<file path="config.mk">
export PLATFORM = ihp-sg13g2
export DESIGN_NAME = alu_seq
export DESIGN_NICKNAME = d
export VERILOG_FILES = /design/src/rtl/alu_seq.sv
export SDC_FILE = /design/constraint.sdc
export NUM_CORES = 1
export LEC_CHECK = 0
export BUFFER_PORTS_ARGS = -buffer_cell sg13g2_buf_2
export CORE_ASPECT_RATIO = 0.5
export CORE_MARGIN = 30
export CORE_UTILIZATION = 45
export CTS_CLUSTER_SIZE = 8
export DETAILED_ROUTE_END_ITERATION = 10
export PLACE_DENSITY_LB_ADDON = 0.2
export SETUP_SLACK_MARGIN = 0.1
export SYNTH_ARGS = -nofsm -noshare
export SYNTH_HDL_FRONTEND = slang
export SYNTH_SLANG_ARGS = --single-unit
</file>
<file path="constraint.sdc">
create_clock -name CLK -period 9.4 [get_ports CLK]
set_input_delay 0 -clock CLK [delete_from_list [all_inputs] [get_ports CLK]]
set_output_delay 0 -clock CLK [all_outputs]
set_load 0.05 [all_outputs]
</file>
<file path="src/rtl/alu_seq.sv">
`default_nettype none
// ============================================================================
//  Module   : alu_seq
//  Purpose  : Registered ALU with valid/ready handshakes, SUB, iterative
//             shift-add MUL and zero/overflow/error flags.
//  Revision : 1.0 - initial release
// ============================================================================
module alu_seq #(
   parameter int WIDTH = 32
) (
   input  logic             CLK,
   input  logic             RST,
   input  logic [WIDTH-1:0] In1,
   input  logic [WIDTH-1:0] In2,
   input  logic             CI,
   input  logic [2:0]       A,
   input  logic             IN_VALID,
   output logic             IN_READY,
   output logic [WIDTH-1:0] Cout,
   output logic             CO,
   output logic             OV,
   output logic             ZF,
   output logic             ERR,
   output logic             OUT_VALID,
   input  logic             OUT_READY
);

   localparam int       CW     = $clog2(WIDTH + 1);
   localparam bit [2:0] OP_XOR = 3'b000;
   localparam bit [2:0] OP_ADD = 3'b001;
   localparam bit [2:0] OP_AND = 3'b010;
   localparam bit [2:0] OP_OR  = 3'b011;
   localparam bit [2:0] OP_NOT = 3'b100;
   localparam bit [2:0] OP_SUB = 3'b101;
   localparam bit [2:0] OP_MUL = 3'b110;

   typedef enum logic [1:0] {
      S_IDLE = 2'd0,
      S_BUSY = 2'd1,
      S_DONE = 2'd2
   } state_t;

   state_t             state, state_nxt;
   logic [CW-1:0]      cnt;
   logic [2*WIDTH-1:0] acc, acc_nxt, mcand;
   logic [WIDTH-1:0]   mplier;
   logic               accept, last_iter;

   logic [WIDTH-1:0]   addend, res;
   logic [WIDTH:0]     sum;
   logic               res_co, res_ov, res_err;

   assign IN_READY  = (state == S_IDLE);
   assign OUT_VALID = (state == S_DONE);
   assign accept    = IN_VALID && IN_READY;
   assign last_iter = (state == S_BUSY) && (cnt == CW'(WIDTH - 1));
   // Multiplier is shifted right each iteration, so bit 0 is always bit i.
   assign acc_nxt   = acc + (mplier[0] ? mcand : '0);

   always_comb begin
      addend  = (A == OP_SUB) ? ~In2 : In2;
      sum     = {1'b0, In1} + {1'b0, addend} + {{WIDTH{1'b0}}, CI};
      res     = '0;
      res_co  = 1'b0;
      res_ov  = 1'b0;
      res_err = 1'b0;
      case (A)
         OP_XOR: res = In1 ^ In2;
         OP_AND: res = In1 & In2;
         OP_OR:  res = In1 | In2;
         OP_NOT: res = ~In1;
         OP_ADD, OP_SUB: begin
            res    = sum[WIDTH-1:0];
            res_co = sum[WIDTH];
            res_ov = (In1[WIDTH-1] == addend[WIDTH-1]) &&
                     (sum[WIDTH-1] != In1[WIDTH-1]);
         end
         default: res_err = 1'b1;
      endcase
   end

   always_ff @(posedge CLK or posedge RST) begin
      if (RST) state <= S_IDLE;
      else     state <= state_nxt;
   end

   always_comb begin
      state_nxt = state;
      case (state)
         S_IDLE:  if (accept) state_nxt = (A == OP_MUL) ? S_BUSY : S_DONE;
         S_BUSY:  if (last_iter) state_nxt = S_DONE;
         S_DONE:  if (OUT_READY) state_nxt = S_IDLE;
         default: state_nxt = S_IDLE;
      endcase
   end

   always_ff @(posedge CLK or posedge RST) begin
      if (RST) begin
         Cout   <= '0;
         CO     <= 1'b0;
         OV     <= 1'b0;
         ZF     <= 1'b0;
         ERR    <= 1'b0;
         cnt    <= '0;
         acc    <= '0;
         mcand  <= '0;
         mplier <= '0;
      end else if (accept) begin
         if (A == OP_MUL) begin
            cnt    <= '0;
            acc    <= '0;
            mcand  <= {{WIDTH{1'b0}}, In1};
            mplier <= In2;
         end else begin
            Cout <= res;
            CO   <= res_co;
            OV   <= res_ov;
            ZF   <= (res == '0);
            ERR  <= res_err;
         end
      end else if (state == S_BUSY) begin
         acc    <= acc_nxt;
         mcand  <= mcand << 1;
         mplier <= mplier >> 1;
         cnt    <= cnt + 1'b1;
         if (last_iter) begin
            Cout <= acc_nxt[WIDTH-1:0];
            CO   <= |acc_nxt[2*WIDTH-1:WIDTH];
            OV   <= 1'b0;
            ZF   <= (acc_nxt[WIDTH-1:0] == '0);
            ERR  <= 1'b0;
         end
      end
   end

endmodule
`default_nettype wire

</file>
==> Word-level counts from Yosys, hierarchy flattened <==
Index checks and enable logic that the tools add are counted.
{ "totals": {"wordCells": 91, "inputBits": 72, "output_inout_bits": 38, "regBits": 204} }
{ "classes": {"n_mux": 41, "eq_ne": 16, "reduce_logical": 15, "bitwise_logic": 5, "add_sub_neg": 4} }
{ "ops": {"columns": ["operator", "n"], "rows": [
  ["$mux 64", 7],
  ["$mux 32", 8],
  ["$pmux 32 s5", 1],
  ["$add 64x64->64", 1],
  ["$logic_not 32->1", 2],
  ["$not 32->32", 2],
  ["$add 32x32->33", 1],
  ["$add 33x1->33", 1],
  ["$and 32x32->32", 1],
  ["$or 32x32->32", 1],
  ["$reduce_or 32->1", 1],
  ["$xor 32x32->32", 1],
  ["$mux 6", 3],
  ["$mux 1", 17],
  ["$eq 3x3->1 const B", 3],
  ["$mux 2", 4],
  ["$add 6x1->6 const B", 1],
  ["$eq 3x2->1 const B", 2],
  ["$eq 6x5->1 const B", 1],
  ["$ne 2x1->1 const B", 3],
  ["$pmux 2 s3", 1],
  ["$reduce_and 3->1", 2],
  ["$reduce_or 6->1", 1],
  ["$ne 2x2->1 const B", 2],
  ["11 further kinds", 14]
]} }

==> Depth between registers and ports, before layout <==
Gate-level depths: netlist of run 1.
{ "depth": {"word_depth": 9, "mapped_depth": 38, "depth_no_buf": 25} }

==> Worst setup path after synthesis of run 1 <==
OpenSTA, ideal clock, no wires.
{ "synth_path": {"kind": "input port to flip-flop", "start": "input A[1]", "end": "register ZF", "path_slack_ps": 5520, "n_path_buf": 11, "required_time_ps": 9272, "path_stages": 36, "setup_time_ps": 128, "arrival_ps": 3753, "path_cell_list": "buf_8 -> nand3b_1 -> buf_4 -> xnor2_1 -> a21oi_2 -> a22oi_1 -> a221oi_1 -> buf_2 -> or2_2 -> buf_8 -> a221oi_1 -> a221oi_1 -> buf_2 -> a221oi_1 -> nor4_2 -> a221oi_1 -> and2_1 -> a221oi_1 -> buf_2 -> nand3b_1 -> buf_2 -> nand4_1 -> nand4_1 -> buf_8 -> a221oi_1 -> buf_4 -> a22oi_1 -> buf_2 -> or3_1 -> buf_2 -> mux2_1 -> a21oi_1 -> or2_1 -> a22oi_1 -> nand3_1 -> o21ai_1"} }
{ "synth_via": {"elab_chain_len": 8, "elab_cells_between_ends": 17, "classes_between": "add/sub: 2; eq/ne: 7; mux: 4; reduce/logical: 4"} }
{ "synth_rtl": {"columns": ["item", "line_no", "source"], "rows": [
  ["start, declared", "16", "input logic [2:0] A,"],
  ["$eq 3x3->1", "61, 67", null],
  ["$mux 32", "61", "addend = (A == OP_SUB) ? ~In2 : In2;"],
  ["$add 32x32->33", "62", "sum = {1'b0, In1} + {1'b0, addend} + {{WIDTH{1'b0}}, CI};"],
  ["$add 33x1->33", "62", null],
  ["$pmux 32 s5", "67", "case (A)"],
  ["$logic_not 32->1", "118", "ZF <= (res == '0);"],
  ["$mux 1", "109", "if (A == OP_MUL) begin"],
  ["$mux 1", "108", "end else if (accept) begin"],
  ["end signal, assigned", "118", null],
  ["end signal, assigned", "130", "ZF <= (acc_nxt[WIDTH-1:0] == '0);"],
  ["end, declared", "22", "output logic ZF,"]
]} }
Several ways; a longest one is shown, not always the timed one. The select of a mux whose other input is x is not followed.
A chain may end at the register's enable or synchronous reset.

==> Worst setup path after layout of run 1 <==
Ends and elaborated chain as after synthesis.

==> qor.yml, run 1 <==
run_status:
  status: "complete, no violations"
sta:
  maxSlewViolCount: 0
  fin_tns_setup_ns: 0
  grt_setup_unrepaired: "no"
  tightest_slew_ns: 0.6437
  skew_ns: 0.01019
  fin_crit_ns: 4.999
  clock.fmax_mhz: 200.0
  hold_viol: 0
  maxSlewHeadroom_pct: 74.33
  setup_slack_ns: 4.401
  setup_viol: 0
  whs_ns: 0.03078
  drv_fanout: 0
  period_share_pct: 53.19
global_route:
  grtUsageTotal_pct: 9.238
  grt_pass1_wl_um: 148300
  grt_max_degree: 9
  grt_pass1_vias: 22240
  antenna_found_initial: 0
  overflow: 0
detailed_routing:
  wl_per_cell_um: 27.74
  route.metal3.wl_um: 45490
  firstDrtPassIters: 4
  wl_metal4_um: 3446
  post-route-drc-count: 0
  vias: 23270
  drtAntennaViolNets: 0
  drt_iter0_drc: 1435
  drt_wl_total_um: 96120
  metal2_length_um: 47120
  avgViaCountPerCell: 6.717
synth:
  ys_types: 35
  synth_nets: 3503
  yosysWarnings: 1
  synth-seq-cells: 204
  avgSynthCellArea_um2: 11.53
  syn-instance-count: 3431
  syn_area_um2: 39560
  yosysSeqAreaShare_pct: 25.27
floorplanning:
  rows: 55
  ios: 110
  start_util_pct: 45.40
  taps: 0
  die_w_um: 479.3
  core_um2: 87120
  die_height_um: 269.6
  die_area_um2: 129200
clock_network:
  cts_root_buf: "buf_16"
  cts_setup_buffers: 0
  cts_tree: "done"
  clkSinkCount: 204
  ctsResizeCount: 0
  clkTransAtPathRegs_ns: 0.03
  clk_latency_ns: 0.26
  numCtsBuffers: 31
  ctsHoldBuffers: 3
  htree_num_levels: 2
  clockBufferDepth: 3
min_path:
  hp-class: "in -> reg"
  hold_path_depth: 4
  hp-start: "In2[15]"
  min_to: "mplier[15]"
finish:
  fin_nets: 3536
  fillers: 5490
  postLayoutCoreUtil_pct: 47.11
  seqCellArea_um2: 9994
  multiInputGateArea_um2: 24890
  area_growth_pct: 3.761
  final_area_um2: 41040
  drive_above_1_share_pct: 4.473
  diodes: 0
worst_setup_path:
  r2r-end: "CO"
  max_stage_delay_ns: 0.38
  crit-reg2reg-launch: "mplier[0]"
  cp_data_required_time_ns: 9.53
  ff2ff_path_depth: 26
  crit_family: "compound AO/OA/AOI/OAI gates"
  arrival_ns: 5.13
  crit_path_end_kind: "flip-flop"
  crit_path_start_kind: "input pin"
  rrSetupSlack_ns: 4.73
  crit_buf_inv: 2
  cp_max_fo: 8
  crit_type: "in -> reg"
  slowest_stage: "a221oi_1"
pwr:
  p_sw_share_pct: 38.98
  p_comb_share_pct: 41.9
  vdd.ir_drop.worst_mv: 3.986
  p_seq_share_pct: 41.3
  p_leak_uw: 3.030
  internal_power_uw: 2903
  power_density_nw_per_um2: 116.0
  p_clk_share_pct: 16.8
  power_switching_uw: 1856
placement:
  post-place-ws_ns: 4.239
  portBuffers: 109
  dp.final_hpwl_um: 77130
  place_congestion: 0.4959
  place_area_um2: 39490
job:
  cap_violations: 0
[flip-flops by register name (all words and copies together), names as in the netlist]
name,cells
OV,1
CO,1
state,2
mcand,64
Cout,32
mplier,32
acc,64
ZF,1
cnt,6
ERR,1
[through the flow]
step           power [uW]  std cells
2_1_floorplan        3446       3431
3_3_place_gp         3915       3428
3_5_place_dp         3940       3428
4_1_cts              4751       3465
5_1_grt              5055       3465
6_report             4762       3465
[power by group through the flow]
| stage | Clock, uW | Combinational (uW) | Sequential, uW |
|---|---|---|---|
| final | 802 | 1990 | 1970 |
| after global routing | 841 | 2210 | 2010 |
| after CTS | 808 | 1980 | 1960 |
| after detailed placement | 0 | 1970 | 1970 |
| after global placement | 0 | 1950 | 1970 |
| after floorplan | 0 | 1570 | 1880 |
[cell type report]
class | instances | area share, %
multi-input combinational | 2571 | 60.64
inverter | 183 | 2.427
sequential | 204 | 24.35
clock inverter | 1 | 0.02652
timing repair buffer | 473 | 8.912
clock buffer | 33 | 3.647
[cell usage after synthesis (all sizes together)]
cell	number	share of area (%)
mux2	30	1.4
inv	183	2.5
a21oi	299	6.9
or2	38	0.88
a221oi	70	2.6
a22oi	117	3.2
or4	5	0.18
xnor2	151	5.5
nor3	84	2.0
nand2b	41	0.94
dfrbpq	204	25
or3	12	0.39
nand4	30	0.83
nand3	184	4.2
o21ai	562	13
a21o	47	1.5
nor2	273	5.0
and2	98	2.2
buf	473	9.3
xor2	78	2.9
and4	7	0.26
and3	20	0.64
nor4	30	0.91
nand3b	10	0.32
nand2	346	6.4
nor2b	39	0.89
[cells by family (layout without fill, tap and decap cells)]
group | count (synthesis) | count (layout) | share of synthesized area [%]
buffers and inverters | 656 | 690 | 11.82
multiplexers | 30 | 30 | 1.376
AO/OA/AOI/OAI | 1095 | 1095 | 27.09
AND/OR/NAND/NOR | 1217 | 1217 | 26.04
XOR/XNOR | 229 | 229 | 8.404
flip-flops | 204 | 204 | 25.27
[how the worst max path moves through the flow]
stage               from  endpoint  slack [ns]  cells past startpoint
floorplan           A[1]        ZF        5.52                     36
global placement    A[1]        ZF        4.33                     27
detailed placement  A[1]        ZF        4.24                     27
CTS                 A[1]        ZF        4.51                     27
global route        A[1]        ZF        3.95                     30
finish              A[1]        ZF        4.40                     27
[per-layer routing]
metal / vias up / GRT usage (%) / part of all wire, %
Metal5: - / 0 / 0.070
Metal4: 4 / 0.01289 / 3.6
Metal3: 620 / 15.90 / 47
Metal2: 10840 / 21.56 / 49
Metal1: 11810 / - / -
[worst reg2reg max path: stages (launching register included)]
cell and delay, ns:
dfrbpq_1 0.23, buf_1 0.23, buf_1 0.24, buf_1 0.21
buf_1 0.22, nand2_1 0.10, xor2_1 0.12, a21o_1 0.17
or2_1 0.13, nor3_1 0.27, a22oi_1 0.12, o21ai_1 0.08
and2_1 0.14, nand3_1 0.09, o21ai_1 0.08, a221oi_1 0.18
nand3b_1 0.20, a221oi_1 0.37, nor2_1 0.12, xnor2_1 0.16
nand3_1 0.11, nor3_1 0.10, nand4_1 0.15, nor4_1 0.21
nand4_1 0.17, o21ai_1 0.25, a22oi_1 0.09
[layout by cell type, fill, tap and decap left out, drive strengths merged, types with 10 or more instances in the layout]
cell and count:
a21oi 299, a221oi 70, a21o 47, xnor2 151
or3 12, mux2 30, nor3 84, a22oi 117
nand2b 41, or2 38, nor2 273, and2 98
nor2b 39, xor2 78, and3 20, buf 503
nand4 30, dfrbpq 204, o21ai 562, nand3b 10
nor4 30, inv 184, nand3 184, nand2 346
No activity file was read; power rests on OpenSTA's default activity.
==> inputs of run 2 (changes only) <==
clock period = 4.7 ns   (was 9.4 ns; I/O delays follow)
==> run 2 against run 1 <==
Sequential power rose by 100%. Non-clock buffer count rose by 50. Clock skew rose by 0.0012 ns. Flip-flop and latch count did not move. Hold slack improved by 0.0033 ns. Final area rose by 1.3%. Sequential share of layout area fell by 0.31 points. Count of clock-buffer cells in the layout did not move. Total power rose by 100%. Utilization rose by 0.60 points. Clock power rose by 98%. Largest cell class unchanged. Largest power group unchanged.
==> qor.yml, run 2 (same netlist as run 1, synthesis figures left out) <==
worst_setup_path:
  arrival_ns: 4.47  # -0.66 ns
  cp_data_required_time_ns: 4.82  # -4.71 ns
  crit_path_start_kind: "flip-flop"
  r2r-end: "CO"
  crit_path_end_kind: "flip-flop"
  critPathLaunch: "mcand[1]"
  crit-reg2reg-launch: "mcand[1]"
  crit_type: "reg -> reg"
  cp_max_fo: 5  # -3
  rrSetupSlack_ns: 0.34  # -4.39 ns
  ff2ff_path_depth: 27  # +3.8%
min_path:
  min_to: "state[1]"
  hp-start: "IN_VALID"
  hp-class: "in -> reg"
  hold_path_depth: 4  # unchanged
detailed_routing:
  vias: 23370  # +0.41%
  firstDrtPassIters: 5  # +1
  wl_per_cell_um: 27.19  # -2.0%
  drt_iter0_drc: 1383  # -3.6%
  post-route-drc-count: 0  # unchanged
  drtAntennaViolNets: 0  # unchanged
  avgViaCountPerCell: 6.648  # -1.0%
  drt_wl_total_um: 95580  # -0.56%
placement:
  place_congestion: 0.4874  # -1.7%
  portBuffers: 109  # unchanged
  dp_cells: 3447  # +0.55%
  dp.final_hpwl_um: 76800  # -0.43%
  post-place-ws_ns: -0.1034  # -4.342 ns
sta:
  setup_viol: 0  # unchanged
  hold_viol: 0  # unchanged
  skew_ns: 0.01137  # +0.001176 ns
  fin_crit_ns: 4.356
  setup_slack_ns: 0.3441  # -4.056 ns
  drv_fanout: 0  # unchanged
  tightest_slew_ns: 0.4011  # -0.2426 ns
  clock.fmax_mhz: 229.6
  maxSlewViolCount: 0  # unchanged
  period_share_pct: 92.68
  maxSlewHeadroom_pct: 84.00  # +9.7 points
  grt_setup_unrepaired: "no"
  whs_ns: 0.03411  # +0.003329 ns
finish:
  diodes: 0  # unchanged
  final_cell_mix: "o21ai_1, buf_1, nand2_1"
  fillers: 5507  # +0.31%
  fin_cells: 3515  # +1.4%
  drive_above_1_share_pct: 5.235  # +0.76 points
  mostFrequentLayoutCell: "o21ai_1"
  area_growth_pct: 5.078
  fin_nets: 3586  # +1.4%
  reg_top3: "acc: 64 flops, mcand: 64 flops"
  postLayoutCoreUtil_pct: 47.71  # +0.60 points
clock_network:
  numCtsBuffers: 31  # unchanged
  clockBufferDepth: 3  # unchanged
  cts_root_buf: "buf_16"
  clk_latency_ns: 0.26  # about the same
  clkTransAtPathRegs_ns: 0.03  # about the same
  clkSinkCount: 204  # unchanged
  htree_num_levels: 2  # unchanged
  cts_tree: "done"
global_route:
  overflow: 0  # unchanged
  antenna_found_initial: 0  # unchanged
  grtUsageTotal_pct: 9.167  # -0.070 points
  grt_pass1_wl_um: 146900  # -0.93%
  grt_pass1_vias: 22300  # +0.29%
  grt_max_degree: 9  # unchanged
floorplanning:
  die_area_um2: 129200  # unchanged
  start_util_pct: 45.40  # unchanged
  core_um2: 87120  # unchanged
  taps: 0  # unchanged
  die_w_um: 479.3  # unchanged
  rows: 55  # unchanged
  ios: 110  # unchanged
  die_height_um: 269.6  # unchanged
pwr:
  p_leak_uw: 2.987  # -1.4%
  power_density_nw_per_um2: 230.1  # +98%
  vdd.ir_drop.worst_mv: 6.732  # +69%
job:
  cap_violations: 0  # unchanged
run_status:
  status: "complete, no violations"
[run 2: cell types whose count changed in the layout (fill, tap and decap cells not counted), sizes merged]
cell | previous run | this run
dlygate4sd3 | 3 | 2
buf | 503 | 554
[run 2: routing by layer]
layer	wire (um)	GRT usage (%)	vias up
Metal5	16	0	-
Metal4	3943	0.009670	2
Metal3	45360	15.88	664
Metal2	46260	21.27	10790
Metal1	-	-	11920
[run 2: worst max-delay path by stage]
| stage | endpoint | slack [ns] | cells after the start |
|---|---|---|---|
| final | CO | 0.34 | 27 |
| after global placement | Cout[30] | 0.10 | 27 |
| after global routing | CO | 0.07 | 27 |
| after CTS | CO | 0.17 | 25 |
| after floorplan | ZF | 0.82 | 36 |
| after detailed placement | Cout[30] | -0.10 | 27 |
[run 2: per-stage QoR]
step                TNS [ns]  total power [uW]  area, um2
CTS                        0              9501      41210
global placement           0              7844      39660
detailed placement   -0.1443              7895      39660
global route               0             10130      41560
finish                     0              9565      41560
floorplan                  0              6891      39560
[run 2: area by class of cell]
| type | instances | area (um2) | share of cell area [%] |
|---|---|---|---|
| clock inverter | 1 | 10.89 | 0.02619 |
| timing repair buffer | 523 | 4082 | 9.822 |
| inverter | 183 | 996.1 | 2.397 |
| clock buffer | 33 | 1497 | 3.601 |
| sequential | 204 | 9994 | 24.04 |
| multi-input combinational | 2571 | 24980 | 60.11 |
[run 2: critical path: stages (launching register included)]
cell and delay (ns):
dfrbpq_1 0.21, or2_1 0.12, a21oi_1 0.12, a21oi_1 0.12, a221oi_1 0.18, o21ai_1 0.15
o21ai_1 0.17, nand3_1 0.18, nand3_1 0.10, a21oi_1 0.10, o21ai_1 0.12, buf_2 0.12
a21oi_2 0.10, o21ai_1 0.15, buf_2 0.12, nand2_2 0.07, xor2_1 0.16, xnor2_1 0.13
nand4_1 0.13, or4_1 0.26, nor4_2 0.18, nand4_1 0.17, nor3_1 0.14, nand4_1 0.18
nor4_2 0.17, nand4_1 0.17, o21ai_1 0.29, a22oi_1 0.10
[run 2: repair_timing]
action                     in CTS  in global routing
setup endpoints to repair       1                  9
setup buffers                   0                 32
cloned                          0                  0
hold buffers                    2                  0
pin swaps                       1                 34
hold endpoints to repair        2                  0
gates resized for setup         1                 11
[run 2: where the power goes]
part	internal [uW]	total (uW)	switching (uW)
Sequential	3380	3940	559
Clock	1020	1590	564
Combinational	1420	4030	2610
Total	5830	9570	3740
==> inputs of run 3 (changes only) <==
CAP_MARGIN = 20   (was not set)
SLEW_MARGIN = 0   (was not set)
clock period = 5.5 ns   (was 4.7 ns; I/O delays follow)
==> run 3 against run 2 <==
Cell count down 1.0%. Flip-flop and latch count unchanged. Combinational power down 15%. Utilization down 0.50 points.
==> qor.yml, run 3 (same netlist as run 1, synthesis figures left out) <==
pwr:
  p_comb_share_pct: 42.1  # about the same
  p_leak_uw: 3.010  # +0.79%
  vdd.ir_drop.worst_mv: 8.124  # +21%
  internal_power_uw: 4967  # -15%
  p_seq_share_pct: 41.0  # -0.2 points
  power_uw: 8170  # -15%
  power_density_nw_per_um2: 198.6  # -14%
  p_clk_share_pct: 16.9  # +0.3 points
  power_switching_uw: 3199  # -14%
  p_sw_share_pct: 39.16  # +0.11 points
min_path:
  hold_path_depth: 3  # -1
  min_to: "mplier[31]"
  hp-start: "In2[31]"
  hp-class: "in -> reg"
finish:
  reg_top3: "acc: 64 flops, mcand: 64 flops"
  fin_nets: 3550  # -1.0%
  final_cell_mix: "o21ai_1, buf_1, nand2_1"
  drive_above_1_share_pct: 4.513  # -0.72 points
  diodes: 0  # unchanged
  area_growth_pct: 3.981
  mostFrequentLayoutCell: "o21ai_1"
detailed_routing:
  drt_wl_total_um: 96010  # +0.44%
  avgViaCountPerCell: 6.667  # +0.28%
  drt_iter0_drc: 1260  # -8.9%
  wl_metal4_um: 3131  # -21%
  vias: 23200  # -0.74%
  wl_per_cell_um: 27.60  # +1.5%
  post-route-drc-count: 0  # unchanged
  metal2_length_um: 47090  # +1.8%
  route.metal3.wl_um: 45700  # +0.75%
  drtAntennaViolNets: 0  # unchanged
  firstDrtPassIters: 5  # unchanged
sta:
  period_share_pct: 88.65
  hold_viol: 0  # unchanged
  drv_fanout: 0  # unchanged
  fin_tns_setup_ns: 0  # unchanged
  tightest_slew_ns: 0.7617  # +0.3606 ns
  clock.fmax_mhz: 205.1
  setup_viol: 0  # unchanged
  grt_setup_unrepaired: "no"
  maxSlewViolCount: 0  # unchanged
  skew_ns: 0.008964  # -0.002405 ns
  fin_crit_ns: 4.876
  maxSlewHeadroom_pct: 69.62  # -14 points
worst_setup_path:
  cp_data_required_time_ns: 5.62  # +0.80 ns
  rrSetupSlack_ns: 0.77  # +0.43 ns
  crit-reg2reg-launch: "mcand[1]"
  cp_max_fo: 8  # +3
  crit_path_end_kind: "flip-flop"
  crit_type: "in -> reg"
  crit_path_start_kind: "input pin"
  r2r-end: "CO"
  ff2ff_path_depth: 25  # -7.4%
  arrival_ns: 5.00  # +0.53 ns
job:
  cap_violations: 0  # unchanged
placement:
  dp.final_hpwl_um: 76980  # +0.24%
  portBuffers: 109  # unchanged
  place_congestion: 0.4813  # -1.3%
clock_network:
  clkTransAtPathRegs_ns: 0.03  # about the same
  cts_tree: "done"
  cts_setup_buffers: 0  # unchanged
  numCtsBuffers: 31  # unchanged
  clk_latency_ns: 0.26  # about the same
  htree_num_levels: 2  # unchanged
  clkSinkCount: 204  # unchanged
  clockBufferDepth: 3  # unchanged
  cts_root_buf: "buf_16"
floorplanning:
  start_util_pct: 45.40  # unchanged
  die_w_um: 479.3  # unchanged
  core_um2: 87120  # unchanged
  rows: 55  # unchanged
  ios: 110  # unchanged
  die_height_um: 269.6  # unchanged
  taps: 0  # unchanged
  die_area_um2: 129200  # unchanged
global_route:
  grt_max_degree: 9  # unchanged
  antenna_found_initial: 0  # unchanged
  grt_pass1_vias: 22330  # +0.11%
  grt_pass1_wl_um: 148200  # +0.91%
  overflow: 0  # unchanged
  grtUsageTotal_pct: 9.253  # +0.086 points
run_status:
  status: "complete, no violations"
==> run 3: changes by cell type in the layout (fill, tap and decap cells not counted), sizes merged <==
cell         change
dlygate4sd3      -1
buf             -35
==> run 3: per-layer routing <==
metal / up-vias / track usage (%) / part of all wire, %
Metal5: - / 0 / 0.082
Metal4: 10 / 0 / 3.3
Metal3: 567 / 16.03 / 48
Metal2: 10740 / 21.47 / 49
Metal1: 11880 / - / -
==> run 3: critical path, stage by stage <==
cell	delay, ns
buf_2	0.09
nand3b_1	0.20
buf_1	0.21
buf_2	0.16
buf_1	0.16
buf_1	0.18
a21oi_1	0.10
a221oi_1	0.12
nor4_1	0.33
nand2b_1	0.16
a221oi_1	0.05
a221oi_1	0.29
a221oi_1	0.18
nor4_2	0.32
a21oi_1	0.22
a21o_1	0.17
a221oi_1	0.28
a21o_1	0.22
nand4_1	0.10
nand4_1	0.12
a221oi_1	0.20
a22oi_1	0.21
nor4_1	0.11
nor4_2	0.28
mux2_1	0.22
nand3_1	0.05
nand3_1	0.12
a221oi_1	0.14
==> run 3: what timing repair did <==
| action | CTS | global route |
|---|---|---|
| hold buffers | 1 | 0 |
| endpoints found under the hold margin | 1 | 0 |
| gates resized for setup | 0 | 0 |
==> run 3: stage by stage <==
| stage | util (%) | hold slack (ns) | setup slack, ns | instances | instance area (um2) |
|---|---|---|---|---|---|
| floorplan | - | 0.1857 | 1.620 | 3431 | 39560 |
| global placement | 45.46 | 0.2584 | 0.6816 | 3444 | 39610 |
| detailed placement | 45.46 | 0.2559 | 0.4531 | 3444 | 39610 |
| CTS | 47.21 | 0.001937 | 0.7100 | 3479 | 41130 |
| global route | 47.21 | 0.008261 | 0.1584 | 3479 | 41130 |
| finish | 47.21 | 0.01947 | 0.6243 | 3479 | 41130 |
==> run 3: final cells by class <==
class / instances / area (um2)
inverters: 183 / 996.1
clock buffers: 33 / 1497
repair buffers: 487 / 3745
multi-input cells: 2571 / 24890
fillers: 5533 / 45990
clock inverters: 1 / 10.89
flip-flops and latches: 204 / 9994
==> run 3: how the worst max path moves through the flow <==
stage	from	end	depth (start not counted)
finish	A[2]	Cout[30]	28
global route	mcand[1]	CO	25
CTS	mcand[1]	CO	25
detailed placement	A[2]	Cout[30]	28
global placement	A[2]	ZF	31
floorplan	A[1]	ZF	36
==> run 3: power groups by stage <==
| stage | clock network (uW) | logic (uW) | registers, uW |
|---|---|---|---|
| 3_5_place_dp | 0 | 3400 | 3360 |
| 6_report | 1380 | 3440 | 3350 |
| 3_3_place_gp | 0 | 3360 | 3350 |
| 4_1_cts | 1380 | 3420 | 3350 |
| 2_1_floorplan | 0 | 2680 | 3210 |
| 5_1_grt | 1440 | 3800 | 3420 |
